File: config.mk
export PLATFORM = ihp-sg13g2
export DESIGN_NAME = link_aligner
export DESIGN_NICKNAME = d
export VERILOG_FILES = /design/src/rtl/link_aligner_pkg.sv /design/src/rtl/link_align_channel.sv /design/src/rtl/link_aligner.sv
export SDC_FILE = /design/constraint.sdc
export NUM_CORES = 1
export LEC_CHECK = 0
export BUFFER_PORTS_ARGS = -buffer_cell sg13g2_buf_4
export CAP_MARGIN = 20
export CORE_MARGIN = 25
export CORE_UTILIZATION = 30
export DETAILED_ROUTE_END_ITERATION = 8
export SLEW_MARGIN = 20
export SYNTH_ARGS = -nofsm -noshare
export SYNTH_HDL_FRONTEND = slang
export SYNTH_HIERARCHICAL = 1
export SYNTH_SLANG_ARGS = --single-unit
File: constraint.sdc
create_clock -name clock -period 1.25 [get_ports clock]
set_clock_uncertainty 0.15 [all_clocks]
set_input_delay 0.125 -clock clock [delete_from_list [all_inputs] [get_ports clock]]
set_output_delay 0.125 -clock clock [all_outputs]
set_load 0.01 [all_outputs]
File: src/rtl/link_aligner_pkg.sv
// Shared types and helpers for the per-channel receive block aligner.
// Latency: n/a (declarations only).
// Backpressure: n/a.
package link_aligner_pkg;

    typedef enum logic [1:0] {
        IDLE   = 2'd0,
        HUNT   = 2'd1,
        SLIP   = 2'd2,
        LOCKED = 2'd3
    } align_state_t;

    // Only these two sync patterns mark a correctly framed block.
    localparam logic [1:0] SYNC_DATA = 2'b01;
    localparam logic [1:0] SYNC_CTRL = 2'b10;

    localparam int          STAT_W   = 8;
    localparam logic [7:0]  STAT_MAX = 8'hFF;

    function automatic logic is_good_header(input logic [1:0] sync);
        return (sync == SYNC_DATA) || (sync == SYNC_CTRL);
    endfunction

endpackage

File: src/rtl/link_align_channel.sv
// One receive channel: hunts for header lock, requests gearbox slips, monitors errors.
// Latency: slip and lock status are registered, visible the cycle after the deciding header.
// Backpressure: none; headers are consumed every cycle rx valid is high.
//
// Ports: clock, reset_n (sync, active-low), activate (low forces IDLE),
//        valid/sync (header strobe and its two sync bits), slip (1-cycle gearbox
//        request), locked (channel up). With LINK_ALIGNER_STATS_EN defined,
//        loss_count and slip_count expose saturating 8-bit event counters.
module link_align_channel
    import link_aligner_pkg::*;
#(
    parameter int LOCK_COUNT = 64,
    parameter int SLIP_WAIT  = 32,
    parameter int WINDOW     = 64,
    parameter int BAD_LIMIT  = 16
) (
    input  logic              clock,
    input  logic              reset_n,
    input  logic              activate,
    input  logic              valid,
    input  logic [1:0]        sync,
    output logic              slip,
    output logic              locked
`ifdef LINK_ALIGNER_STATS_EN
    ,
    output logic [STAT_W-1:0] loss_count,
    output logic [STAT_W-1:0] slip_count
`endif
);

    localparam int GW = $clog2(LOCK_COUNT + 1);
    localparam int WW = $clog2(SLIP_WAIT + 1);
    localparam int HW = $clog2(WINDOW + 1);
    localparam int BW = $clog2(BAD_LIMIT + 1);

    localparam logic [GW-1:0] GOOD_MAX = GW'(LOCK_COUNT);
    localparam logic [WW-1:0] WAIT_MAX = WW'(SLIP_WAIT);
    localparam logic [HW-1:0] HDR_MAX  = HW'(WINDOW);
    localparam logic [BW-1:0] BAD_MAX  = BW'(BAD_LIMIT);

    align_state_t  state, state_nxt;
    logic [GW-1:0] good_cnt, good_nxt;
    logic [WW-1:0] wait_cnt, wait_nxt;
    logic [HW-1:0] hdr_cnt,  hdr_nxt;
    logic [BW-1:0] bad_cnt,  bad_nxt;
    logic          slip_q,   slip_nxt;
    logic          hdr_good;

    assign hdr_good = is_good_header(sync);

    always_comb begin
        state_nxt = state;
        good_nxt  = good_cnt;
        wait_nxt  = wait_cnt;
        hdr_nxt   = hdr_cnt;
        bad_nxt   = bad_cnt;
        slip_nxt  = 1'b0;

        if (!activate) begin
            // Dropping activate wins over everything, including a slip that
            // would otherwise be issued this cycle.
            state_nxt = IDLE;
            good_nxt  = '0;
            wait_nxt  = '0;
            hdr_nxt   = '0;
            bad_nxt   = '0;
        end else begin
            case (state)
                IDLE: state_nxt = HUNT;

                HUNT: begin
                    if (valid && !hdr_good) begin
                        slip_nxt  = 1'b1;
                        good_nxt  = '0;
                        wait_nxt  = '0;
                        state_nxt = SLIP;
                    end else if (valid) begin
                        good_nxt = (good_cnt == GOOD_MAX) ? good_cnt : good_cnt + GW'(1);
                        if (good_nxt == GOOD_MAX) begin
                            // Start the locked phase with fresh window counters and
                            // a clean run count for any later re-hunt.
                            good_nxt  = '0;
                            hdr_nxt   = '0;
                            bad_nxt   = '0;
                            state_nxt = LOCKED;
                        end
                    end
                end

                SLIP: begin
                    // Gearbox needs time to settle; headers here are meaningless.
                    wait_nxt = (wait_cnt == WAIT_MAX) ? wait_cnt : wait_cnt + WW'(1);
                    if (wait_nxt == WAIT_MAX) begin
                        wait_nxt  = '0;
                        state_nxt = HUNT;
                    end
                end

                LOCKED: begin
                    if (valid) begin
                        hdr_nxt = (hdr_cnt == HDR_MAX) ? hdr_cnt : hdr_cnt + HW'(1);
                        if (!hdr_good) begin
                            bad_nxt = (bad_cnt == BAD_MAX) ? bad_cnt : bad_cnt + BW'(1);
                        end
                        // Loss of lock is checked first so an error limit hit on the
                        // last header of a window is not erased by the window clear.
                        if (bad_nxt == BAD_MAX) begin
                            hdr_nxt   = '0;
                            bad_nxt   = '0;
                            state_nxt = HUNT;
                        end else if (hdr_nxt == HDR_MAX) begin
                            hdr_nxt = '0;
                            bad_nxt = '0;
                        end
                    end
                end

                default: state_nxt = IDLE;
            endcase
        end
    end

    always_ff @(posedge clock) begin
        if (!reset_n) begin
            state    <= IDLE;
            good_cnt <= '0;
            wait_cnt <= '0;
            hdr_cnt  <= '0;
            bad_cnt  <= '0;
            slip_q   <= 1'b0;
        end else begin
            state    <= state_nxt;
            good_cnt <= good_nxt;
            wait_cnt <= wait_nxt;
            hdr_cnt  <= hdr_nxt;
            bad_cnt  <= bad_nxt;
            slip_q   <= slip_nxt;
        end
    end

    assign slip   = slip_q;
    assign locked = (state == LOCKED);

`ifdef LINK_ALIGNER_STATS_EN
    logic lost;

    // activate=0 always leads to IDLE, so this only catches error-driven losses.
    assign lost = (state == LOCKED) && (state_nxt == HUNT);

    always_ff @(posedge clock) begin
        if (!reset_n) begin
            loss_count <= '0;
            slip_count <= '0;
        end else begin
            if (lost && (loss_count != STAT_MAX)) begin
                loss_count <= loss_count + 8'd1;
            end
            if (slip_nxt && (slip_count != STAT_MAX)) begin
                slip_count <= slip_count + 8'd1;
            end
        end
    end
`endif

endmodule

File: src/rtl/link_aligner.sv
// Receive block-alignment manager for C transceiver channels; all_up gates mesh traffic.
// Latency: per-channel status as in link_align_channel; all_up one cycle after link_up.
// Backpressure: none; every valid header is consumed.
//
// Ports: clock, reset_n (sync, active-low), activate, rx_valid[C],
//        rx_header[HW*C] (channel i at [i*HW +: HW], sync bits [1:0]),
//        rx_slip[C], link_up[C], all_up.
// Optional: define LINK_ALIGNER_STATS_EN to add loss_count[8*C] and slip_count[8*C].
module link_aligner
    import link_aligner_pkg::*;
#(
    parameter int C          = 12,
    parameter int HW         = 6,
    parameter int LOCK_COUNT = 64,
    parameter int SLIP_WAIT  = 32,
    parameter int WINDOW     = 64,
    parameter int BAD_LIMIT  = 16
) (
    input  logic                  clock,
    input  logic                  reset_n,
    input  logic                  activate,
    input  logic [C-1:0]          rx_valid,
    input  logic [HW*C-1:0]       rx_header,
    output logic [C-1:0]          rx_slip,
    output logic [C-1:0]          link_up,
    output logic                  all_up
`ifdef LINK_ALIGNER_STATS_EN
    ,
    output logic [STAT_W*C-1:0]   loss_count,
    output logic [STAT_W*C-1:0]   slip_count
`endif
);

    // Payload bits above the sync field are not inspected by the aligner.
    logic unused_hdr_bits;
    assign unused_hdr_bits = ^rx_header;

    for (genvar i = 0; i < C; i++) begin : g_chan
        link_align_channel #(
            .LOCK_COUNT (LOCK_COUNT),
            .SLIP_WAIT  (SLIP_WAIT),
            .WINDOW     (WINDOW),
            .BAD_LIMIT  (BAD_LIMIT)
        ) u_chan (
            .clock      (clock),
            .reset_n    (reset_n),
            .activate   (activate),
            .valid      (rx_valid[i]),
            .sync       (rx_header[i*HW +: 2]),
            .slip       (rx_slip[i]),
            .locked     (link_up[i])
`ifdef LINK_ALIGNER_STATS_EN
            ,
            .loss_count (loss_count[i*STAT_W +: STAT_W]),
            .slip_count (slip_count[i*STAT_W +: STAT_W])
`endif
        );
    end

    always_ff @(posedge clock) begin
        if (!reset_n) begin
            all_up <= 1'b0;
        end else begin
            all_up <= &link_up;
        end
    end

endmodule
File: ihp-sg13g2_excerpts/config.mk
# From ihp-sg13g2/config.mk (excerpt)
# The design's config.mk overrides what is set with ?=.
export DONT_USE_CELLS += \
sg13g2_lgcp_1 \
sg13g2_sighold \
sg13g2_slgcp_1 \
sg13g2_dfrbp_2
export IO_PLACER_V ?= Metal2
export IO_PLACER_H ?= Metal3
export CORE_MARGIN ?= 17.5
export PLACE_DENSITY ?= 0.65
export MIN_ROUTING_LAYER    ?= Metal2
export MAX_ROUTING_LAYER    ?= Metal5
File: ihp-sg13g2_excerpts/tech.lef
# From ihp-sg13g2/lef/sg13g2_tech.lef (excerpt)
LAYER Metal1
  TYPE ROUTING ;
  DIRECTION HORIZONTAL ;
  PITCH 0.42 ;
  WIDTH 0.16 ;
END Metal1
LAYER Metal2
  TYPE ROUTING ;
  DIRECTION VERTICAL ;
  PITCH 0.48 ;
  WIDTH 0.20 ;
END Metal2
LAYER Metal3
  TYPE ROUTING ;
  DIRECTION HORIZONTAL ;
  PITCH 0.42 ;
  WIDTH 0.20 ;
END Metal3
LAYER Metal4
  TYPE ROUTING ;
  DIRECTION VERTICAL ;
  PITCH 0.48 ;
  WIDTH 0.20 ;
END Metal4
LAYER Metal5
  TYPE ROUTING ;
  DIRECTION HORIZONTAL ;
  PITCH 0.42 ;
  WIDTH 0.20 ;
END Metal5
# From ihp-sg13g2/lef/sg13g2_stdcell.lef (excerpt)
SITE CoreSite
  CLASS CORE ;
  SIZE 0.48 BY 3.78 ;
END CoreSite
File: ihp-sg13g2_excerpts/setRC.tcl
# From ihp-sg13g2/setRC.tcl (excerpt)
# kohm/um and pF/um, for estimates until the routed wires are extracted.
set_layer_rc -layer Metal2 -resistance 2.53519E-03 -capacitance 1.69121E-04
set_layer_rc -layer Metal3 -resistance 1.54329E-03 -capacitance 1.82832E-04
set_layer_rc -layer Metal4 -resistance 6.31424E-04 -capacitance 1.66454E-04
set_layer_rc -layer Metal5 -resistance 6.84051E-04 -capacitance 8.57431E-05
set_wire_rc -signal -resistance 2.07259E-03 -capacitance 1.73072E-04
set_wire_rc -clock -resistance 2.48603E-03 -capacitance 1.44812E-04
File: ihp-sg13g2_excerpts/cells.lib
/* Parts of the Liberty data used for synthesis and timing (excerpt, values as in the source).
   Cells: for some kinds of gate, the type with the most instances after synthesis of the first run.
   It also covers part of the worst setup path after synthesis of the first run. Some of that path's
   arcs have their delay table, with only the index points near the path's slews and loads. Other
   cells, attributes and tables are omitted. */
/* ihp-sg13g2/lib/sg13g2_stdcell_typ_1p20V_25C.lib */
library (sg13g2_stdcell_typ_1p20V_25C) {
  delay_model : table_lookup;
  capacitive_load_unit (1,pf);
  leakage_power_unit : "1pW";
  time_unit : "1ns";
  voltage_unit : "1V";
  nom_temperature : 25;
  nom_voltage : 1.2;
  operating_conditions (sg13g2_stdcell_typ_1p20V_25C) {
    process : 1;
    temperature : 25;
    voltage : 1.2;
  }
  lu_table_template (TIMING_DELAY_7x7ds1) {
    variable_1 : input_net_transition;
    variable_2 : total_output_net_capacitance;
  }
  cell (sg13g2_a21oi_1) {
    area : 9.072;
    cell_leakage_power : 114.477;
    pin (Y) {
      direction : "output";
      function : "!((A1*A2)+B1)";
      timing () {
        related_pin : "A2";
        timing_sense : negative_unate;
        timing_type : combinational;
        cell_fall (TIMING_DELAY_7x7ds1) {
          index_1 ("0.0186, 0.0966");
          index_2 ("0.001, 0.0234, 0.039");
          values ( \
            "0.0437264, 0.138243, 0.202253", \
            "0.0725252, 0.175583, 0.240124" \
          );
        }
      }
    }
    pin (A1) {
      direction : "input";
      capacitance : 0.00301392;
      rise_capacitance : 0.00298592;
      fall_capacitance : 0.00304192;
    }
    pin (A2) {
      direction : "input";
      capacitance : 0.00304949;
      rise_capacitance : 0.00309582;
      fall_capacitance : 0.00300316;
    }
    pin (B1) {
      direction : "input";
      capacitance : 0.00287829;
      rise_capacitance : 0.0029488;
      fall_capacitance : 0.00280779;
    }
  }
  cell (sg13g2_and2_1) {
    area : 9.072;
    pin (X) {
      direction : "output";
      function : "(A*B)";
      timing () {
        related_pin : "B";
        timing_sense : positive_unate;
        timing_type : combinational;
        cell_fall (TIMING_DELAY_7x7ds1) {
          index_1 ("0.0186, 0.0966, 0.174");
          index_2 ("0.001, 0.0234");
          values ( \
            "0.0614448, 0.117965", \
            "0.0973659, 0.155017", \
            "0.120862, 0.179861" \
          );
        }
      }
    }
    pin (A) {
      direction : "input";
      capacitance : 0.00254256;
      rise_capacitance : 0.00254437;
      fall_capacitance : 0.00254074;
    }
    pin (B) {
      direction : "input";
      capacitance : 0.00253612;
      rise_capacitance : 0.0025895;
      fall_capacitance : 0.00248274;
    }
  }
  cell (sg13g2_buf_4) {
    area : 14.5152;
    pin (X) {
      direction : "output";
      function : "A";
      timing () {
        related_pin : "A";
        timing_sense : positive_unate;
        timing_type : combinational;
        cell_fall (TIMING_DELAY_7x7ds1) {
          index_1 ("0.0186, 0.0966, 0.174");
          index_2 ("0.001, 0.0936");
          values ( \
            "0.0624446, 0.126646", \
            "0.0998451, 0.165055", \
            "0.124525, 0.191821" \
          );
        }
      }
    }
    pin (A) {
      direction : "input";
      capacitance : 0.00370215;
      rise_capacitance : 0.0038592;
      fall_capacitance : 0.00354511;
    }
  }
  cell (sg13g2_dfrbpq_1) {
    area : 48.9888;
    cell_leakage_power : 510.516;
    pin (Q) {
      direction : "output";
      function : "IQ";
      timing () {
        related_pin : "CLK";
        timing_sense : non_unate;
        timing_type : rising_edge;
        cell_fall (TIMING_DELAY_7x7ds1) {
          index_1 ("0.0186, 0.0966");
          index_2 ("0.001, 0.0234");
          values ( \
            "0.154285, 0.209118", \
            "0.191894, 0.246853" \
          );
        }
      }
    }
    pin (CLK) {
      direction : "input";
      capacitance : 0.00276968;
      rise_capacitance : 0.00296935;
      fall_capacitance : 0.00253673;
    }
    pin (D) {
      direction : "input";
      capacitance : 0.00141962;
      rise_capacitance : 0.00140953;
      fall_capacitance : 0.00142972;
    }
    pin (RESET_B) {
      direction : "input";
      capacitance : 0.00508666;
      rise_capacitance : 0.00509659;
      fall_capacitance : 0.00507838;
    }
    ff (IQ,IQN) {
      clear : "RESET_B'";
      clocked_on : "CLK";
      next_state : "D";
    }
  }
  cell (sg13g2_nand2_1) {
    area : 7.2576;
    cell_leakage_power : 81.2456;
    pin (Y) {
      direction : "output";
      function : "!(A*B)";
    }
    pin (A) {
      direction : "input";
      capacitance : 0.00288593;
      rise_capacitance : 0.00292764;
      fall_capacitance : 0.00284422;
    }
    pin (B) {
      direction : "input";
      capacitance : 0.00297812;
      rise_capacitance : 0.00309603;
      fall_capacitance : 0.0028602;
    }
  }
  cell (sg13g2_nor2_1) {
    area : 7.2576;
    cell_leakage_power : 82.9235;
    pin (Y) {
      direction : "output";
      function : "!(A+B)";
    }
    pin (A) {
      direction : "input";
      capacitance : 0.00304068;
      rise_capacitance : 0.00301218;
      fall_capacitance : 0.00306918;
    }
    pin (B) {
      direction : "input";
      capacitance : 0.00291906;
      rise_capacitance : 0.00299277;
      fall_capacitance : 0.00284534;
    }
  }
  cell (sg13g2_nor4_1) {
    area : 10.8864;
    pin (Y) {
      direction : "output";
      function : "!(A+B+C+D)";
      timing () {
        related_pin : "B";
        timing_sense : negative_unate;
        timing_type : combinational;
        cell_rise (TIMING_DELAY_7x7ds1) {
          index_1 ("0.0186, 0.0966");
          index_2 ("0.001, 0.0234");
          values ( \
            "0.110973, 0.377816", \
            "0.136035, 0.404107" \
          );
        }
      }
    }
    pin (A) {
      direction : "input";
      capacitance : 0.00298675;
      rise_capacitance : 0.0029524;
      fall_capacitance : 0.00302109;
    }
    pin (B) {
      direction : "input";
      capacitance : 0.003003;
      rise_capacitance : 0.00299387;
      fall_capacitance : 0.00301212;
    }
    pin (C) {
      direction : "input";
      capacitance : 0.00297233;
      rise_capacitance : 0.00298617;
      fall_capacitance : 0.00295848;
    }
    pin (D) {
      direction : "input";
      capacitance : 0.00283259;
      rise_capacitance : 0.00292446;
      fall_capacitance : 0.00274073;
    }
  }
  cell (sg13g2_o21ai_1) {
    area : 9.072;
    cell_leakage_power : 126.64;
    pin (Y) {
      direction : "output";
      function : "!((A1+A2)*B1)";
      timing () {
        related_pin : "A1";
        timing_sense : negative_unate;
        timing_type : combinational;
        cell_rise (TIMING_DELAY_7x7ds1) {
          index_1 ("0.0186, 0.0966, 0.174");
          index_2 ("0.001, 0.0234");
          values ( \
            "0.0668415, 0.223627", \
            "0.0953483, 0.256032", \
            "0.113884, 0.283765" \
          );
        }
      }
    }
    pin (A1) {
      direction : "input";
      capacitance : 0.00337155;
      rise_capacitance : 0.00346418;
      fall_capacitance : 0.00327892;
    }
    pin (A2) {
      direction : "input";
      capacitance : 0.0033406;
      rise_capacitance : 0.00352754;
      fall_capacitance : 0.00315366;
    }
    pin (B1) {
      direction : "input";
      capacitance : 0.00320963;
      rise_capacitance : 0.00329962;
      fall_capacitance : 0.00311964;
    }
  }
  cell (sg13g2_or2_1) {
    area : 9.072;
    pin (X) {
      direction : "output";
      function : "(A+B)";
      timing () {
        related_pin : "A";
        timing_sense : positive_unate;
        timing_type : combinational;
        cell_fall (TIMING_DELAY_7x7ds1) {
          index_1 ("0.0186, 0.0966, 0.174");
          index_2 ("0.001, 0.0234, 0.039");
          values ( \
            "0.0927283, 0.157376, 0.193404", \
            "0.122088, 0.187558, 0.223618", \
            "0.142595, 0.209748, 0.246085" \
          );
        }
      }
    }
    pin (A) {
      direction : "input";
      capacitance : 0.00246875;
      rise_capacitance : 0.0024593;
      fall_capacitance : 0.00247819;
    }
    pin (B) {
      direction : "input";
      capacitance : 0.00229712;
      rise_capacitance : 0.00234896;
      fall_capacitance : 0.00224527;
    }
  }
}
**Cells and area after synthesis of the first run, for the excerpt's cell types**

Cells by type:

| library cell | count | area (um^2) |
|---|---|---|
| dfrbpq_1 | 337 | 16509.2 |
| nor2_1 | 261 | 1894.2 |
| o21ai_1 | 237 | 2150.1 |
| a21oi_1 | 231 | 2095.6 |
| nand2_1 | 189 | 1371.7 |
| and2_1 | 74 | 671.3 |
| nor4_1 | 60 | 653.2 |
| or2_1 | 23 | 208.7 |
| buf_4 | 11 | 159.7 |
| other types (28) | 1080 | 10888.4 |
| total | 2503 | 36602.1 |

**Cell delays on the worst setup path before layout of the first run**

OpenSTA, ideal clock, no wires.

- Path kind: register to register
- Launch clock arrival: 0.0000 ns

Arcs:

| library cell | timing arc | edge in and out | input transition (ns) | fanout | load capacitance (pF) | arc delay (ns) |
|---|---|---|---|---|---|---|
| dfrbpq_1 | CLK -> Q | rise -> fall | 0.0000 | 7 | 0.0198 | 0.1912 |
| or2_1 | A -> X | fall -> fall | 0.0682 | 2 | 0.0061 | 0.1261 |
| nor4_1 | B -> Y | fall -> rise | 0.0373 | 3 | 0.0099 | 0.2236 |
| o21ai_1 | A1 -> Y | rise -> fall | 0.2267 | 1 | 0.0025 | 0.1055 |
| and2_1 | B -> X | fall -> fall | 0.0595 | 4 | 0.0127 | 0.1101 |
| buf_4 | A -> X | fall -> fall | 0.0499 | 10 | 0.0302 | 0.0978 |
| o21ai_1 | A1 -> Y | fall -> rise | 0.0385 | 1 | 0.0031 | 0.0889 |
| a21oi_1 | A2 -> Y | rise -> fall | 0.0696 | 1 | 0.0014 | 0.0645 |

- Data arrival time: 1.0077 ns
- Required time: 0.9740 ns
- Setup slack: -0.0337 ns

==> out/summary.txt, run 1 <==
CP Data Required Time - 1.26 ns
Final count of hold timing violations - 0
Final cell count without fillers - 3455
Routed Antenna Nets - 0
Metal3 WL - 30700 um
Max Cap Viol - 0
Pre-CTS setup slack - -0.112 ns
GR Overflow Total - 0
PD cells - 548 mW/mm^2
Nets@finish - 3537
RSZ-0062 raised after global routing - yes
Max rail drop VDD - 11100 uV
Final Max Tran Viols - 0
Metal2 GRT Util - 13.2%
CTS sink cnt - 337
Worst hold stages - 4
TritonCTS clock tree - built
Wire per inst - 20.1 um
DP Area - 0.0432 mm^2
Reg2Reg Depth - 7
Vias - 19909
First-pass GRT wire length - 113000 um
CTS root buf - buf_16
Area leader, netlist - dfrbpq_1
Final RePlAce weighted congestion - 0.476
Yosys reg bits - 337
Hpwl dp - 51400 um
Metal4 Usage GRT - 0.00786%
Crit end category - flip-flop
Initial core utilization - 30.2%
Largest net degree at the start of global routing - 9
Most frequent cells in the layout - buf_1 (442), tiehi (337), dfrbpq_1 (275)
Setup Crit Path Kind - reg2reg
Gr usage total - 5.52%
Vias per inst - 5.76
Detailed Routing Iterations Pass 1 - 5
Num rows - 92
# diodes - 0
Synthesized area - 0.0366 mm^2
Core area - 0.121 mm^2
Status - completed
H-tree levels - 3
Final hold slack - 0.0607 ns
Syn_area_per_cell - 14.6 um^2
Clk slew on worst S/H paths - 0.02 ns
Port bufs - 63
Synth warn - 15
I/O pins - 112
Sequential area share after synthesis - 45.1%
Post-layout min period - 1.25 ns
GRT busiest layer - Metal2
Setup-failing EPs final - 0
Worst-Skew Late Latency - 0.28 ns
Residual DRC - 0
Die height - 399 um
Fraction of layout cells with a size suffix above 1 - 13.0%
Synth top area cells - dfrbpq_1 (45%), o21ai_1 (5.9%), a21oi_1 (5.7%)
Metal2 WL - 37500 um
Placed insts - 3313
Commonest non-fill, non-tap cell in the layout - buf_1
Die area - 0.159 mm^2
Tapcells - 0
Initial DRC Count - 1109
Hold Path Class - in2reg
Worst setup SP type - flip-flop
Final Cell Area - 0.0473 mm^2
Routed WL - 69500 um
Total Power - 25.9 mW
Vias in the first global route - 19701
Slew @ Worst Pin - 0.325 ns
Initial antenna violation count - 0
Global routing usage on Metal3 - 9.22%
Pins over their fanout limit - 0
Worst EP arrival - 1.26 ns
Area Growth Syn to Fin - 29.3%
Distinct cell type count of the synthesized netlist - 37
Rel. slew slack - 87.1%
TritonCTS Buffers - 52
Leakage - 4830 nW
Fmax - 0.802 GHz
Yosys top cell area share - 45.1%
Worst setup margin - 0.00370 ns
Max FO, Critical Path - 5
Cells after Synth - 2503
Die Span X - 399 um
Crit share post-route - 99.7%
Metal4 wire len - 1270 um
Top FF cell, synth - dfrbpq_1
Clock tree buffer depth - 3
==> routing by layer <==
layer | vias to the layer above | part of all wire, %
Metal3 | 304 | 44
Metal1 | 10810 | -
Metal4 | 0 | 1.8
Metal2 | 8795 | 54
Metal5 | - | 0
==> Yosys cell counts, types with 60 or more instances <==
cell	instances
a21oi_1	231
a22oi_1	90
and2_1	74
dfrbpq_1	337
inv_1	171
nand2_1	189
nand3_1	120
nand3b_1	73
nand4_1	109
nor2_1	261
nor3_1	130
nor4_1	60
o21ai_1	237
==> area by class of cell <==
type,count,area [um^2]
clock buffers,58,2630
repair buffers,640,5870
clock inverters,1,5.44
flip-flops and latches,337,16600
tie cells,337,2450
multi-input cells,1911,18800
inverters,171,953
fillers,7705,73800
==> cells by family (layout without fill, tap and decap cells) <==
kind of cell           Yosys count  in the layout  synth area share [%]
other                           13            337                 0.258
AO/OA/AOI/OAI                  619            619                  16.5
XOR/XNOR                        37             37                  1.47
flip-flops                     337            337                  45.1
AND/OR/NAND/NOR               1255           1255                  32.2
buffers and inverters          242            870                  4.44
==> critical path, cell delays in order (launching register included) <==
cell and delay, ns:
dfrbpq_2 0.19, and4_2 0.19, nand4_1 0.13, a21o_2 0.18, nand4_1 0.06, buf_4 0.12, buf_8 0.07, a21oi_2 0.04
==> where the power goes <==
group	internal, mW	switching [mW]
clock	6.74	3.40
sequential	14.7	0.0263
combinational	0.411	0.695
total	21.8	4.12
==> state kept, by name, summed over array words and instances (netlist names) <==
| name | flops |
|---|---|
| all_up | 1 |
| g_chan.u_chan/bad_cnt | 60 |
| g_chan.u_chan/good_cnt | 84 |
| g_chan.u_chan/hdr_cnt | 84 |
| g_chan.u_chan/slip | 12 |
| g_chan.u_chan/state | 24 |
| g_chan.u_chan/wait_cnt | 72 |
==> metrics by stage <==
stage	TNS (ns)	utilization [%]
finish	0	39.1
global route	-3.24	39.1
CTS	0	38.2
detailed placement	-3.85	35.6
global placement	-2.86	35.6
floorplan	0	-
==> final timing paths <==
path / slack (ns) / start / endpoint
worst min-delay path: 0.06 / reset_n / g_chan[3].u_chan/state[1]$_SDFFE_PN0P_
worst max-delay path: 0.004 / g_chan[2].u_chan/good_cnt[3]$_SDFFE_PN0P_ / g_chan[2].u_chan/hdr_cnt[6]$_SDFFE_PN0P_
worst max register to register: 0.004 / g_chan[2].u_chan/good_cnt[3]$_SDFFE_PN0P_ / g_chan[2].u_chan/hdr_cnt[6]$_SDFFE_PN0P_
worst min register to register: 0.13 / g_chan[6].u_chan/wait_cnt[5]$_SDFFE_PN0P_ / g_chan[6].u_chan/wait_cnt[5]$_SDFFE_PN0P_
==> what timing repair did <==
item,4_1_cts,5_1_grt
setup buffers,15,61
endpoints found under the setup margin,91,183
hold buffers,14,0
pin swaps,37,155
resized for setup,43,150
hold endpoints to repair,52,0
Note: power is estimated with default switching activity, not from simulation.
==> inputs of run 2 (changes only) <==
--- a/config.mk
+++ b/config.mk
@@ -10,7 +10,7 @@
 export CORE_MARGIN = 25
 export CORE_UTILIZATION = 30
 export DETAILED_ROUTE_END_ITERATION = 8
-export SLEW_MARGIN = 20
+export SKIP_LAST_GASP = 1
 export SYNTH_ARGS = -nofsm -noshare
 export SYNTH_HDL_FRONTEND = slang
 export SYNTH_HIERARCHICAL = 1
==> constraint.sdc (replaced) <==
create_clock -name clock -period 1.5 [get_ports clock]
set_clock_uncertainty 0.15 [all_clocks]
set_input_delay 0.15 -clock clock [delete_from_list [all_inputs] [get_ports clock]]
set_output_delay 0.15 -clock clock [all_outputs]
set_load 0.01 [all_outputs]
==> run 2 against run 1 <==
Effect of this change:
- non-clock buffer count decreased by 375
- final cell count down 11%
- via count down 7.5%
- die area stayed put
- routed wire length fell by 6.6%
- sequential power decreased by 17%
- power shrank 17%
- utilization shrank 3.1 points
- design area is 7.8% lower
- combinational power down 27%
- critical endpoint is now g_chan[0].u_chan/hdr_cnt[0]$_SDFFE_PN0P_
- largest power group unchanged
==> out/summary.txt, run 2 (synthesis results as in run 1) <==
Final Max Tran Viols - 0 (unchanged)
Crit end category - flip-flop
Routed WL - 64900 um (-6.6%)
Setup TNS - 0 ns (unchanged)
Final count of hold timing violations - 0 (unchanged)
Area Growth Syn to Fin - 19.2%
RSZ-0062 raised after global routing - yes
Reg2reg setup slack - 0.10 ns (+0.10 ns)
H-tree levels - 3 (unchanged)
Worst r2r src - g_chan[7].u_chan/bad_cnt[1]$_SDFFE_PN0P_
Largest registers - g_chan.u_chan/good_cnt x84, g_chan.u_chan/hdr_cnt x84, g_chan.u_chan/wait_cnt x72
Min-Delay Endpoint - g_chan[1].u_chan/bad_cnt[4]$_SDFFE_PN0P_
Metal4 wire len - 1350 um (+6.2%)
Pre-CTS setup slack - 0.0333 ns (+0.146 ns)
Max rail drop VDD - 10400 uV (-6.1%)
CTS sink cnt - 337 (unchanged)
Core area - 0.121 mm^2 (unchanged)
Crit share post-route - 97.7%
Metal2 WL - 34300 um (-8.4%)
TritonCTS clock tree - built
Clock tree buffer depth - 3 (unchanged)
Most frequent cells in the layout - dfrbpq_1 (337), tiehi (337), nor2_1 (258)
Max Cap Viol - 0 (unchanged)
Pins over their fanout limit - 0 (unchanged)
Post-layout min period - 1.47 ns
Reg2Reg Depth - 8 (+1)
Residual DRC - 0 (unchanged)
Worst hold stages - 4 (unchanged)
Initial antenna violation count - 0 (unchanged)
I/O pins - 112 (unchanged)
Worst-Skew Late Latency - 0.28 ns (about the same)
Num rows - 92 (unchanged)
Post-layout util - 36.0% (-3.1 points)
Detailed Routing Iterations Pass 1 - 5 (unchanged)
Nets@finish - 3162 (-11%)
DP Area - 0.0406 mm^2 (-5.9%)
Largest net degree at the start of global routing - 9 (unchanged)
Vias in the first global route - 18050 (-8.4%)
Hold Startpoint - rx_valid[1]
Worst setup margin - 0.0344 ns (+0.0307 ns)
Max FO, Critical Path - 8 (+3)
Metal3 WL - 29200 um (-5.0%)
Tapcells - 0 (unchanged)
Port bufs - 63 (unchanged)
Hpwl dp - 48300 um (-6.1%)
TritonCTS Buffers - 52 (unchanged)
Final Cell Area - 0.0436 mm^2 (-7.8%)
Leakage - 5020 nW (+4.0%)
Rel. slew slack - 85.5% (-1.6 points)
PD cells - 492 mW/mm^2 (-10%)
Worst EP arrival - 1.46 ns (+0.20 ns)
Clk slew on worst S/H paths - 0.03 ns (about the same)
Worst r2r dst - g_chan[7].u_chan/hdr_cnt[4]$_SDFFE_PN0P_
Die area - 0.159 mm^2 (unchanged)
Die Span X - 399 um (unchanged)
Routed Antenna Nets - 0 (unchanged)
Wire per inst - 21.1 um (+4.8%)
GR Overflow Total - 0 (unchanged)
CTS root buf - buf_16
Initial core utilization - 30.2% (unchanged)
Setup Crit Path Kind - in2reg
# diodes - 0 (unchanged)
Worst setup SP type - primary input
Status - completed
CP Data Required Time - 1.49 ns (+0.23 ns)
Vias per inst - 5.98 (+3.7%)
Slew @ Worst Pin - 0.364 ns (+0.0389 ns)
First-pass GRT wire length - 106000 um (-6.2%)
Fmax - 0.682 GHz
Final RePlAce weighted congestion - 0.476 (about the same)
Hold Path Class - in2reg
Initial DRC Count - 920 (-17%)
DR top layer - Metal4
Die height - 399 um (unchanged)
Fraction of layout cells with a size suffix above 1 - 6.98% (-6.0 points)
Vias - 18412 (-7.5%)
Gr usage total - 5.21% (-0.31 points)
Setup-failing EPs final - 0 (unchanged)
-- run 2: changes by cell type in the layout (fill, tap and decap cells not counted), sizes merged --
cell / change
buf: -376
dlygate4sd3: +1
-- run 2: power breakdown --
part	switching, mW	internal, mW
combinational	0.548	0.263
clock	2.80	5.62
sequential	0.0225	12.2
-- run 2: what timing repair did --
item,4_1_cts,5_1_grt
setup buffers,0,5
hold buffers,14,0
endpoints found under the setup margin,0,26
gates resized for setup,0,12
hold endpoints to repair,38,0
-- run 2: area by class of cell --
cell class / count / area (um^2)
multi-input combinational: 1911 / 18400
tie: 337 / 2450
inverter: 171 / 931
clock inverter: 1 / 7.26
clock buffer: 58 / 2630
fill: 7842 / 77600
timing repair buffer: 265 / 2660
sequential: 337 / 16500
-- run 2: how the worst max path moves through the flow --
stage	slack (ns)	start	cells after the start	endpoint
after floorplan	0.22	g_chan[4].u_chan/good_cnt[1]$_SDFFE_PN0P_	7	g_chan[4].u_chan/bad_cnt[3]$_SDFFE_PN0P_
after global placement	0.05	reset_n	7	g_chan[4].u_chan/hdr_cnt[2]$_SDFFE_PN0P_
after detailed placement	0.03	reset_n	7	g_chan[4].u_chan/hdr_cnt[2]$_SDFFE_PN0P_
after CTS	0.01	activate	8	g_chan[4].u_chan/hdr_cnt[2]$_SDFFE_PN0P_
after global routing	-0.05	g_chan[7].u_chan/bad_cnt[1]$_SDFFE_PN0P_	8	g_chan[7].u_chan/hdr_cnt[4]$_SDFFE_PN0P_
final	0.03	activate	8	g_chan[0].u_chan/hdr_cnt[0]$_SDFFE_PN0P_
-- run 2: critical path, stage by stage --
cell and delay [ns]:
dlygate4sd3_1 0.36, buf_4 0.12, buf_8 0.09, nand4_1 0.17, a21oi_2 0.18, nand2_2 0.16, or4_1 0.19, o21ai_1 0.04
-- run 2: routing by layer --
metal   global-route usage [%]  vias up
Metal4                  0.0498        0
Metal3                    8.63      275
Metal1                       -    10048
Metal2                    12.5     8089
Metal5                       0        -
-- run 2: metrics by stage --
| step | power, mW | hold slack [ns] | instances |
|---|---|---|---|
| 2_1_floorplan | 12.8 | 0.103 | 2827 |
| 3_3_place_gp | 13.1 | 0.122 | 3002 |
| 3_5_place_dp | 13.1 | 0.124 | 3002 |
| 4_1_cts | 21.7 | 0.0145 | 3075 |
| 5_1_grt | 22.1 | 0.0174 | 3080 |
| 6_report | 21.5 | 0.0758 | 3080 |
==> inputs of run 3 (changes only) <==
--- a/config.mk
+++ b/config.mk
@@ -7,10 +7,10 @@
 export LEC_CHECK = 0
 export BUFFER_PORTS_ARGS = -buffer_cell sg13g2_buf_4
 export CAP_MARGIN = 20
+export CORE_ASPECT_RATIO = 1.1
 export CORE_MARGIN = 25
 export CORE_UTILIZATION = 30
 export DETAILED_ROUTE_END_ITERATION = 8
-export SKIP_LAST_GASP = 1
 export SYNTH_ARGS = -nofsm -noshare
 export SYNTH_HDL_FRONTEND = slang
 export SYNTH_HIERARCHICAL = 1
==> run 3 against run 2 <==
Effect of this change:
- count of clock-buffer cells in the layout unchanged
- worst hold slack got worse by 0.017 ns
- sequential power about the same
- critical path depth unchanged
- routed wire length about the same
- critical path type is now reg2reg
==> out/summary.txt, run 3 (synthesis results as in run 1) <==
PD cells - 493 mW/mm^2 (+0.10%)
Area Growth Syn to Fin - 19.3% (about the same)
Initial antenna violation count - 0 (unchanged)
Fraction of layout cells with a size suffix above 1 - 6.61% (-0.37 points)
Worst hold stages - 4 (unchanged)
Final RePlAce weighted congestion - 0.463 (-2.6%)
Tapcells - 0 (unchanged)
Port bufs - 63 (unchanged)
Worst r2r src - g_chan[4].u_chan/good_cnt[5]$_SDFFE_PN0P_
Reg2reg setup slack - 0.08 ns (-0.02 ns)
Detailed Routing Iterations Pass 1 - 4 (-1)
Status - completed
Commonest non-fill, non-tap cell in the layout - tiehi
Worst-Skew Late Latency - 0.28 ns (about the same)
Pins over their fanout limit - 0 (unchanged)
Metal4 wire len - 842 um (-38%)
TritonCTS clock tree - built
Max rail drop VDD - 10700 uV (+2.6%)
Crit end category - flip-flop
Most frequent cells in the layout - tiehi (337), dfrbpq_1 (335), nor2_1 (261)
Rel. slew slack - 84.4% (-1.1 points)
Worst EP arrival - 1.44 ns (-0.02 ns)
Total Power - 21.5 mW (+0.17%)
GR Overflow Total - 0 (unchanged)
Vias - 18372 (-0.22%)
Post-layout min period - 1.42 ns (-0.0426 ns)
Hold Path Class - in2reg
CTS sink cnt - 337 (unchanged)
I/O pins - 112 (unchanged)
Hold Startpoint - rx_valid[2]
Initial DRC Count - 929 (+0.98%)
Routed Antenna Nets - 0 (unchanged)
CP Data Required Time - 1.51 ns (+0.02 ns)
Metal3 WL - 29100 um (-0.51%)
H-tree levels - 3 (unchanged)
Hpwl dp - 48600 um (+0.62%)
Worst setup SP type - flip-flop
Vias per inst - 5.95 (-0.44%)
DR top layer - Metal5
Worst r2r dst - g_chan[4].u_chan/hdr_cnt[5]$_SDFFE_PN0P_
Max Cap Viol - 0 (unchanged)
Vias in the first global route - 18029 (-0.12%)
Leakage - 4970 nW (-1.1%)
Routed WL - 64900 um (about the same)
Die area - 0.159 mm^2 (about the same)
Clock tree buffer depth - 3 (unchanged)
Initial core utilization - 30.4% (+0.16 points)
Min-Delay Endpoint - g_chan[2].u_chan/bad_cnt[1]$_SDFFE_PN0P_
Max FO, Critical Path - 5 (-3)
Final Max Tran Viols - 0 (unchanged)
Setup TNS - 0 ns (unchanged)
Crit share post-route - 94.9% (-2.8 points)
# diodes - 0 (unchanged)
Setup Crit Path Kind - reg2reg
First-pass GRT wire length - 107000 um (+0.49%)
Setup-failing EPs final - 0 (unchanged)
Clk slew on worst S/H paths - 0.03 ns (about the same)
Metal2 WL - 35000 um (+1.9%)
Die height - 416 um (+4.3%)
Nets@finish - 3169 (+0.22%)
Reg2Reg Depth - 8 (unchanged)
Gr usage total - 5.24% (+0.028 points)
Slew @ Worst Pin - 0.391 ns (+0.0278 ns)
Fmax - 0.703 GHz (+3.0%)
RSZ-0062 raised after global routing - no
Largest registers - g_chan.u_chan/good_cnt x84, g_chan.u_chan/hdr_cnt x84, g_chan.u_chan/wait_cnt x72
Core area - 0.121 mm^2 (-0.54%)
Num rows - 96 (+4.3%)
Largest net degree at the start of global routing - 9 (unchanged)
Residual DRC - 0 (unchanged)
Wire per inst - 21.0 um (-0.20%)
Final count of hold timing violations - 0 (unchanged)
Die Span X - 383 um (-4.1%)
CTS root buf - buf_16
TritonCTS Buffers - 52 (unchanged)
Final hold slack - 0.0591 ns (-0.0167 ns)
-- run 3: cell count changes in the layout (fill, tap and decap cells not counted), moves of 3 or more --
cell           delta
buf_1            +17
buf_2             -9
dlygate4sd3_1     -4
nor3_1            +4
nor3_2            -4
nor2_1            +3
nor2_2            -3
-- run 3: layout make-up --
class                           count  area, um^2
Clock buffer                       58        2630
Clock inverter                      1        5.44
Fill cell                        7817       76900
Inverter                          171         931
Multi-Input combinational cell   1911       18400
Sequential cell                   337       16500
Tie cell                          337        2450
Timing Repair Buffer              272        2710
-- run 3: stage by stage --
| step | instances | setup WS, ns | cell area (um^2) | util (%) |
|---|---|---|---|---|
| final | 3087 | 0.0770 | 43700 | 36.2 |
| after global routing | 3087 | 0.00382 | 43700 | 36.2 |
| after CTS | 3087 | 0.0649 | 43600 | 36.2 |
| after detailed placement | 3018 | 0.0347 | 40800 | 33.9 |
| after global placement | 3018 | 0.0555 | 40800 | 33.9 |
| after floorplan | 2827 | 0.216 | 39000 | - |
-- run 3: how the worst max path moves through the flow --
stage | to | cells past startpoint | startpoint
2_1_floorplan | g_chan[4].u_chan/bad_cnt[3]$_SDFFE_PN0P_ | 7 | g_chan[4].u_chan/good_cnt[1]$_SDFFE_PN0P_
5_1_grt | link_up[9] | 4 | g_chan[9].u_chan/state[0]$_SDFFE_PN0P_
4_1_cts | link_up[8] | 4 | g_chan[8].u_chan/state[1]$_SDFFE_PN0P_
3_3_place_gp | g_chan[7].u_chan/hdr_cnt[2]$_SDFFE_PN0P_ | 7 | activate
6_report | g_chan[4].u_chan/hdr_cnt[5]$_SDFFE_PN0P_ | 8 | g_chan[4].u_chan/good_cnt[5]$_SDFFE_PN0P_
3_5_place_dp | g_chan[8].u_chan/hdr_cnt[1]$_SDFFE_PN0P_ | 9 | rx_header[48]
-- run 3: metal layers --
layer	vias up	track usage (%)
Metal1	10073	-
Metal2	8090	12.8
Metal3	207	8.60
Metal4	2	0
Metal5	-	0
-- run 3: critical path: stages, from the launching register on --
cell      delay, ns
dfrbpq_1       0.19
nand2b_1       0.12
nor4_1         0.19
buf_2          0.14
o21ai_1        0.07
and2_1         0.13
buf_1          0.14
a22oi_1        0.10
o21ai_1        0.07
-- run 3: power by group --
group	total, mW	internal [mW]	switching [mW]
clock	8.46	5.62	2.83
combinational	0.813	0.265	0.548
sequential	12.2	12.2	0.0243
-- run 3: what timing repair did --
action	in CTS	in global routing
hold buffers	10	0
hold endpoints to repair	34	0
gates resized for setup	0	10
setup buffers	0	0
setup endpoints to repair	0	26
